===== src/rtl/spi_slave.sv =====
// SPI mode-0 slave: oversampled on clk_i, byte-wide rx with a one-cycle valid strobe.
// Define SPI_SLAVE_MISO_EN to build the MISO transmit path; otherwise MISO is tied low.
`timescale 1ns/1ps

module spi_slave (
    input  logic       clk_i,
    input  logic       rst_i,
    input  logic [7:0] spi_byte_data_i,
    input  logic       spi_sclk_i,
    input  logic       spi_mosi_i,
    input  logic       spi_cs_n_i,
    output logic       spi_miso_o,
    output logic       spi_byte_vld_o,
    output logic [7:0] spi_byte_data_o
);

    localparam int DATA_W = 8;
    localparam int CNT_W  = $clog2(DATA_W);

    logic              sclk_p0, sclk_p1, sclk_p2;
    logic              cs_n_p0, cs_n_p1, cs_n_p2;
    logic              mosi_p0, mosi_p1;
    logic              sclk_rise, sclk_fall, cs_fall, cs_act;
    logic [CNT_W-1:0]  bit_cnt;
    logic [DATA_W-2:0] rx_shift;
    logic [DATA_W-1:0] rx_byte;

    // Stage p0/p1: two-flop synchronizers; p2: delayed copy for edge detection
    always_ff @(posedge clk_i or posedge rst_i) begin
        if (rst_i) begin
            sclk_p0 <= 1'b0;
            sclk_p1 <= 1'b0;
            sclk_p2 <= 1'b0;
            mosi_p0 <= 1'b0;
            mosi_p1 <= 1'b0;
            cs_n_p0 <= 1'b1;
            cs_n_p1 <= 1'b1;
            cs_n_p2 <= 1'b1;
        end else begin
            sclk_p0 <= spi_sclk_i;
            sclk_p1 <= sclk_p0;
            sclk_p2 <= sclk_p1;
            mosi_p0 <= spi_mosi_i;
            mosi_p1 <= mosi_p0;
            cs_n_p0 <= spi_cs_n_i;
            cs_n_p1 <= cs_n_p0;
            cs_n_p2 <= cs_n_p1;
        end
    end

    assign sclk_rise = sclk_p1 & ~sclk_p2;
    assign sclk_fall = ~sclk_p1 & sclk_p2;
    assign cs_fall   = ~cs_n_p1 & cs_n_p2;
    assign cs_act    = ~cs_n_p1;
    assign rx_byte   = {rx_shift, mosi_p1};

    // Receive shifter holds only the seven earlier bits; the eighth comes straight from mosi_p1
    always_ff @(posedge clk_i) begin
        if (sclk_rise && cs_act) begin
            rx_shift <= rx_byte[DATA_W-2:0];
        end
    end

    always_ff @(posedge clk_i or posedge rst_i) begin
        if (rst_i) begin
            bit_cnt         <= '0;
            spi_byte_vld_o  <= 1'b0;
            spi_byte_data_o <= '0;
        end else begin
            spi_byte_vld_o <= 1'b0;
            if (!cs_act) begin
                bit_cnt <= '0;
            end else if (sclk_rise) begin
                bit_cnt <= bit_cnt + 1'b1;
                if (bit_cnt == CNT_W'(DATA_W - 1)) begin
                    spi_byte_vld_o  <= 1'b1;
                    spi_byte_data_o <= rx_byte;
                end
            end
        end
    end

`ifdef SPI_SLAVE_MISO_EN
    logic [DATA_W-1:0] tx_shift;

    // A fall with the counter at 0 follows a completed byte: fetch the next byte to send
    always_ff @(posedge clk_i or posedge rst_i) begin
        if (rst_i) begin
            tx_shift <= '0;
        end else if (cs_fall) begin
            tx_shift <= spi_byte_data_i;
        end else if (cs_act && sclk_fall) begin
            if (bit_cnt == '0) begin
                tx_shift <= spi_byte_data_i;
            end else begin
                tx_shift <= {tx_shift[DATA_W-2:0], 1'b0};
            end
        end
    end

    assign spi_miso_o = tx_shift[DATA_W-1];
`else
    logic unused_byte_data;

    assign unused_byte_data = ^spi_byte_data_i;
    assign spi_miso_o       = 1'b0;
`endif

endmodule


===== config.mk =====
export PLATFORM = ihp-sg13g2
export DESIGN_NAME = spi_slave
export DESIGN_NICKNAME = d
export VERILOG_FILES = /design/src/rtl/spi_slave.sv
export SDC_FILE = /design/constraint.sdc
export NUM_CORES = 1
export LEC_CHECK = 0
export ABC_AREA = 1
export BUFFER_PORTS_ARGS = -buffer_cell sg13g2_buf_4
export CAP_MARGIN = 20
export CORE_MARGIN = 20
export CORE_UTILIZATION = 40
export CTS_CLUSTER_SIZE = 4
export DETAILED_ROUTE_END_ITERATION = 8
export SYNTH_ARGS = -nofsm -noshare
export SYNTH_HDL_FRONTEND = slang
export SYNTH_SLANG_ARGS = --single-unit
export TNS_END_PERCENT = 20

===== constraint.sdc =====
create_clock -name clk_i -period 2.4 [get_ports clk_i]
set_clock_uncertainty 0.1 [all_clocks]
set_input_delay 0.72 -clock clk_i [delete_from_list [all_inputs] [get_ports clk_i]]
set_output_delay 0.72 -clock clk_i [all_outputs]
set_load 0.01 [all_outputs]

# [Word level (Yosys, flattened, before mapping)]
# Cells that the tools add are included.
[word_totals] wordCells=24 reg_bits=26 out_inout_bits=10
[op_classes] addsub=1 bitwise_logic=3 eq_ne=1 n_mux=5 reduce_logical=3
[ops] cell="3-bit two-way mux" count=2
[ops] cell="3-bit by 1-bit adder with 3-bit output (second input constant)" count=1
[ops] cell="3-bit == test (second input constant)" count=1
[ops] cell="1-bit two-way mux" count=3
[ops] cell="3-bit AND reduction" count=1
[ops] cell="1-bit inverter" count=2
[ops] cell="2-bit nonzero test" count=1
[ops] cell="1-bit bitwise AND" count=1
[ops] cell="1-bit logical AND" count=1

# [Depth between registers and ports, before layout]
# Gate-level depths: netlist of run 1.
[logic_depth] depth_word=4 ltp_mapped=6

# [Worst setup path before layout of run 1]
# OpenSTA, ideal clock, no wires.
[synth_timing] kind="register -> output" start="reg spi_byte_data_o[0]" end="out spi_byte_data_o[0]" n_path_buf=0 t_arrival_ns=0.183 setup_slack_ns=1.397 required_ns=1.580 stages_incl_launch_ff=1 path_cell_list="dfrbpq_1"
[synth_lines] item="start: declaration" line_no="14" text="output logic [7:0] spi_byte_data_o"
[synth_lines] item="start signal: assignment" line_no="77" text="spi_byte_data_o <= rx_byte;"
# No word-level cell between the ends.

# [Final worst setup path of run 1]
[layout_timing] start="reg spi_byte_data_o[1]" end="out spi_byte_data_o[1]"
# No word-level cell between the ends.

==> results.md, run 1 <==
* Commonest non-fill, non-tap cells in the layout: nand2_1 (27), dfrbpq_1 (26), buf_4 (13)
* Cell family with most CP delay: flip-flops
* CTS buffer count at 5
* Num Clock Sinks at 26
* Starting density of the core at roughly 43%
* Vias in the first global route at 726
* YS warnings at 1
* N_taps at 0
* Syn Area/Cell at 18.7 µm²
* Main combinational cell family by area after synthesis: simple AND/OR/NAND/NOR gates
* DRC Markers at 0
* Netlist cell types at 15
* CTS clk-pin slew, worst paths at roughly 0.08 ns
* RSZ-0062 raised after global routing: false
* Max-capacitance violation count at 0
* I/O pin count at 23
* CTS tree: done
* DR vias at about 640
* Crit path DAT at ~0.51 ns
* Crit path time final at ~1.3 ns
* Buffers on Ports at 13
* Worst-case clock buffer depth at 2
* Inserted Diodes at 0
* Register area at between 1000 and 1500 µm²
* Power Total at around 0.79 mW
* First-pass GRT wire length at ~4.1 mm
* Placed cell areas at roughly 2100 µm²
* Vias/cell at 5.09
* Routed length on Metal4 at about 18 µm
* Post-synthesis cell count at 98
* Mux cell area share after synthesis at 0%
* Most common cell after layout, fill and taps aside: nand2_1
* GPL Wtd Cong at 0.475
* Fmax at ~0.75 GHz
* Die width at about 110 µm
* Worst skew pair latency at 0.20 ns
* DP Wirelength at between 1.5 and 2 mm
* Remaining global-route overflow at 0
* Metal2 Wirelength at around 1.3 mm
* Fin. Hold Viols at 0
* Crit path cell chain: buf_4
* Sequential element share of the synthesized area at between 60% and 70%
* Worst Path Buf+Inv at 1
* Yosys reg bits at 26
* Final #Nets at around 140
* Initial DRT Pass Iterations at 4
* Setup-failing EPs final at 0
* Die span in y at 108 µm
* Crit Path Category: reg -> out
* Multi-input combinational cell area at 461 µm²
* Power per Cell Area at around 370 nW/µm²
* Initial antenna violation count at 0
* Post-cts gate resize count at 0
* Number of max-fanout violations in the final report at 0
* Metal3 Routed Length at 1.13 mm
* # Post-CTS Setup Buffers at 0
* Row count at 17
* Routed len/inst at roughly 19 µm
* Crit path largest cell delay at about 0.21 ns
* Crit start category: flop
* Max IR drop VDD at between 2000 and 3000 µV
* Status: completed
* Design area at between 2000 and 2500 µm²
* Leakage at around 140 nW
* TNS Setup at 0 ns
* Netlist Area Pre-Place at between 1500 and 2000 µm²
* 1st-iter DRT viols at 19
* Post-synthesis compound-gate area fraction at under 10%
* Fillers at 267
* Crit-path slowest cell: dfrbpq_1
* Routed WL at about 2.4 mm
* Area Growth Syn to Fin at 16.3%
* Worst hold margin at 0.102 ns
* Fin cells at ~130
* Routed Antenna Nets at 0
* CP Capture Type: primary output
* Simple-gate share of the synthesized area at just over 20%
* Largest net degree at the start of global routing at 9
* Slew @ Worst Pin at approximately 0.27 ns
* CTS Hold Buffers Added at 0
* Tot GR Track Use at approximately 3.4%
* H-tree depth at 2
* Worst Hold Class: reg -> reg
* Core Box Area at around 4300 µm²
* Crit share post-route at 55.5%
* Ratio of cells with drive above 1 in the final layout at approximately 17%
* Root Driver: buf_2
* CP max FO at 2
* Placed cells at roughly 120
* Xor/xnor cell area share of the yosys netlist at 0%
* Relative slew slack at approximately nine tenths
* CP required at about 1.6 ns
* Slew Viols, Final at 0
* DIE AREA at roughly 12000 µm²
-- final cells by class --
cell class / instances / share of cell area [%]
clock buffer: 5 / 2.12
clock inverter: 2 / 0.510
inverter: 10 / 2.55
multi-input combinational: 56 / 21.6
sequential: 26 / 59.6
tie: 8 / 2.72
timing repair buffer: 19 / 10.9
-- stage by stage --
stage	utilization (%)	setup WS [ns]
after global placement	48.2	0.934
after global routing	49.5	1.02
final	49.5	1.07
after detailed placement	48.2	0.918
after floorplan	-	1.06
after CTS	49.5	1.05
-- state kept, by name (all words and copies together), names as in the netlist --
signal           flops
sclk_p0              1
sclk_p2              1
cs_n_p1              1
sclk_p1              1
mosi_p0              1
rx_shift             7
spi_byte_vld_o       1
mosi_p1              1
cs_n_p0              1
spi_byte_data_o      8
bit_cnt              3
-- layer usage --
layer | part of all wire [%] | GRT usage [%]
Metal3 | 47 | 5.63
Metal2 | 52 | 8.06
Metal5 | 0 | 0
Metal4 | 0.75 | 0
-- Yosys cell counts --
cell type / count / area [µm²]
a21oi_1: 4 / 36.3
buf_1: 2 / 14.5
buf_2: 2 / 18.1
dfrbpq_1: 26 / 1270
inv_1: 10 / 54.4
nand2_1: 27 / 196
nand2_2: 2 / 21.8
nand3_1: 12 / 109
nor2_1: 3 / 21.8
nor2_2: 1 / 10.9
nor2b_1: 1 / 9.07
o21ai_1: 5 / 45.4
or2_2: 1 / 10.9
tiehi: 1 / 7.26
tielo: 1 / 7.26
-- power breakdown --
group	internal [mW]	total, mW	switching (mW)
sequential	0.615	0.627	0.0118
clock	0.0444	0.129	0.0844
combinational	0.0127	0.0312	0.0185
-- path summary, 6_finish.rpt --
check / start / end / slack [ns] / depth (start not counted)
min in group asynchronous: rst_i / spi_byte_data_o[0] / 0.76 / 2
worst min-delay path: sclk_p0 / sclk_p1 / 0.10 / 0
worst max register to register: sclk_p2 / rx_shift[1] / 1.39 / 5
worst max-delay path: spi_byte_data_o[1] / spi_byte_data_o[1] / 1.07 / 1
worst min register to register: sclk_p0 / sclk_p1 / 0.10 / 0
max in group asynchronous: rst_i / spi_byte_data_o[4] / 1.14 / 3
-- cells by family (layout without fill, tap and decap cells) --
family | count (synthesis) | in the layout
buffers and inverters | 14 | 36
AND/OR/NAND/NOR | 47 | 47
other | 2 | 8
flip-flops | 26 | 26
AO/OA/AOI/OAI | 9 | 9
Note: power is estimated with default switching activity, not from simulation.
==> inputs of run 2 (changes only) <==
clock period = 1.25 ns   (was 2.4 ns; I/O delays follow)
==> results.md, run 2 (same netlist as run 1, synthesis figures left out) <==
* Worst skew pair latency at 0.20 ns (about the same)
* N_taps at 0 (unchanged)
* Area Growth Syn to Fin at 17.4% (was 16.3%)
* Initial antenna violation count at 0 (unchanged)
* Status: completed (unchanged)
* Routed len/inst at 18.8 µm (was 19.1 µm)
* Ratio of cells with drive above 1 in the final layout at 19.5% (was 17.5%)
* Top reg by flops: spi_byte_data_o (unchanged)
* DR vias at 632 (was 641)
* DRC Markers at 0 (unchanged)
* Most common cell after layout, fill and taps aside: nand2_1 (unchanged)
* Crit path time final at a little under 1 ns
* Core Box Area at 4320 µm² (unchanged)
* Metal3 Usage GRT at 5.47% (was 5.63%)
* Max reg flops at 8 (unchanged)
* Slew @ Worst Pin at 0.197 ns (was 0.266 ns)
* 1st-iter DRT viols at 16 (was 19)
* Initial DRT Pass Iterations at 4 (unchanged)
* Metal4 Use GR at 0% (unchanged)
* Starting density of the core at 42.5% (unchanged)
* Max IR drop VDD at 7320 µV (was 2700 µV)
* Largest registers: spi_byte_data_o x8, rx_shift x7, bit_cnt x3 (unchanged)
* DIE AREA at 11600 µm² (unchanged)
* CTS buffer count at 5 (unchanged)
* Num Clock Sinks at 26 (unchanged)
* Leakage at 146 nW (was 143 nW)
* Routed Antenna Nets at 0 (unchanged)
* Crit Path Category: reg -> reg (was reg -> out)
* CTS Hold Buffers Added at 0 (unchanged)
* First-pass GRT wire length at 4.04 mm (was 4.10 mm)
* Crit path DAT at 0.96 ns (was 0.51 ns)
* Largest net degree at the start of global routing at 9 (unchanged)
* Vias/cell at 4.94 (was 5.09)
* H-tree depth at 2 (unchanged)
* CTS tree: done (unchanged)
* CP required at 1.23 ns (was 1.58 ns)
* Crit share post-route at between 70% and 80%
* Metal2 usage at 8.28% (was 8.06%)
* Buffers on Ports at 13 (unchanged)
* Worst-case clock buffer depth at 2 (unchanged)
* Vias in the first global route at 686 (was 726)
* Power per Cell Area at 703 nW/µm² (was 368 nW/µm²)
* Fmax at 1.02 GHz
* Multi-input combinational cell area at 461 µm² (unchanged)
* Number of max-fanout violations in the final report at 0 (unchanged)
* Crit start category: flop (unchanged)
* CP max FO at 7 (was 2)
* Grt peak-use layer: Metal2 (unchanged)
* Commonest non-fill, non-tap cells in the layout: nand2_1 (27), dfrbpq_1 (26), buf_4 (13) (unchanged)
* # Post-CTS Setup Buffers at 0 (unchanged)
* CP Capture Type: flop (was primary output)
* Max-capacitance violation count at 0 (unchanged)
* Die span in y at 108 µm (unchanged)
* Die width at 108 µm (unchanged)
* Routed WL at 2.41 mm (unchanged)
* Final #Nets at 141 (was 139)
* Setup-failing EPs final at 0 (unchanged)
* Power Total at 1.52 mW (was 0.787 mW)
* Fin. Hold Viols at 0 (unchanged)
* Register area at 1270 µm² (unchanged)
* I/O pin count at 23 (unchanged)
* Fillers at 246 (was 267)
* Relative slew slack at 92.1% (was 89.4%)
* Row count at 17 (unchanged)
* Post-cts gate resize count at 0 (unchanged)
* RSZ-0062 raised after global routing: false (unchanged)
* CTS clk-pin slew, worst paths at 0.07 ns (was 0.08 ns)
* Remaining global-route overflow at 0 (unchanged)
* Slew Viols, Final at 0 (unchanged)
* Inserted Diodes at 0 (unchanged)
* Root Driver: buf_2 (unchanged)
* TNS Setup at 0 ns (unchanged)
* Tot GR Track Use at 3.35% (unchanged)
* DP Wirelength at 1.91 mm (was 1.88 mm)
* GPL Wtd Cong at 0.474 (was 0.475)
* Worst Hold Class: reg -> reg (unchanged)
-- run 2: cell count changes in the layout (fill, tap and decap cells not counted), sizes merged --
cell,delta
buf,+2
-- run 2: per-stage QoR --
step	hold slack [ns]	instance area [µm²]	setup WS (ns)	std cells	utilization, %
floorplan	0.0836	1880	0.260	104	-
global placement	0.0841	2100	0.208	121	48.6
detailed placement	0.0842	2100	0.190	121	48.6
CTS	0.104	2160	0.252	128	49.9
global route	0.111	2160	0.154	128	49.9
finish	0.103	2160	0.273	128	49.9
-- run 2: where the power goes --
group	internal, mW	total (mW)	switching [mW]
clock network	0.0853	0.248	0.162
registers	1.18	1.21	0.0245
logic	0.0259	0.0630	0.0371
-- run 2: area by class of cell --
type	instances	area share (%)
sequential	26	59.1
multi-input combinational	56	21.4
timing repair buffer	21	11.7
tie	8	2.69
inverter	10	2.53
clock buffer	5	2.10
clock inverter	2	0.505
-- run 2: critical path, stage by stage, from the launching register on --
cell and delay, ns:
dfrbpq_1 0.22, nand2_1 0.06, nor2b_1 0.14, buf_1 0.18, nand3_1 0.10, nand2_1 0.06
-- run 2: path summary, 6_finish.rpt --
check,depth (start not counted),endpoint,start,slack [ns]
setup / recovery,5,spi_byte_data_o[6],sclk_p1,0.27
hold / removal,0,sclk_p1,sclk_p0,0.10
setup reg to reg,5,spi_byte_data_o[6],sclk_p1,0.27
hold reg to reg,0,sclk_p1,sclk_p0,0.10
max in group asynchronous,3,spi_byte_data_o[5],rst_i,0.41
min in group asynchronous,2,mosi_p0,rst_i,0.43
-- run 2: layer usage --
| layer | routed length [µm] | part of all wire [%] |
|---|---|---|
| Metal5 | 0 | 0 |
| Metal4 | 5 | 0.21 |
| Metal3 | 1110 | 46 |
| Metal2 | 1300 | 54 |
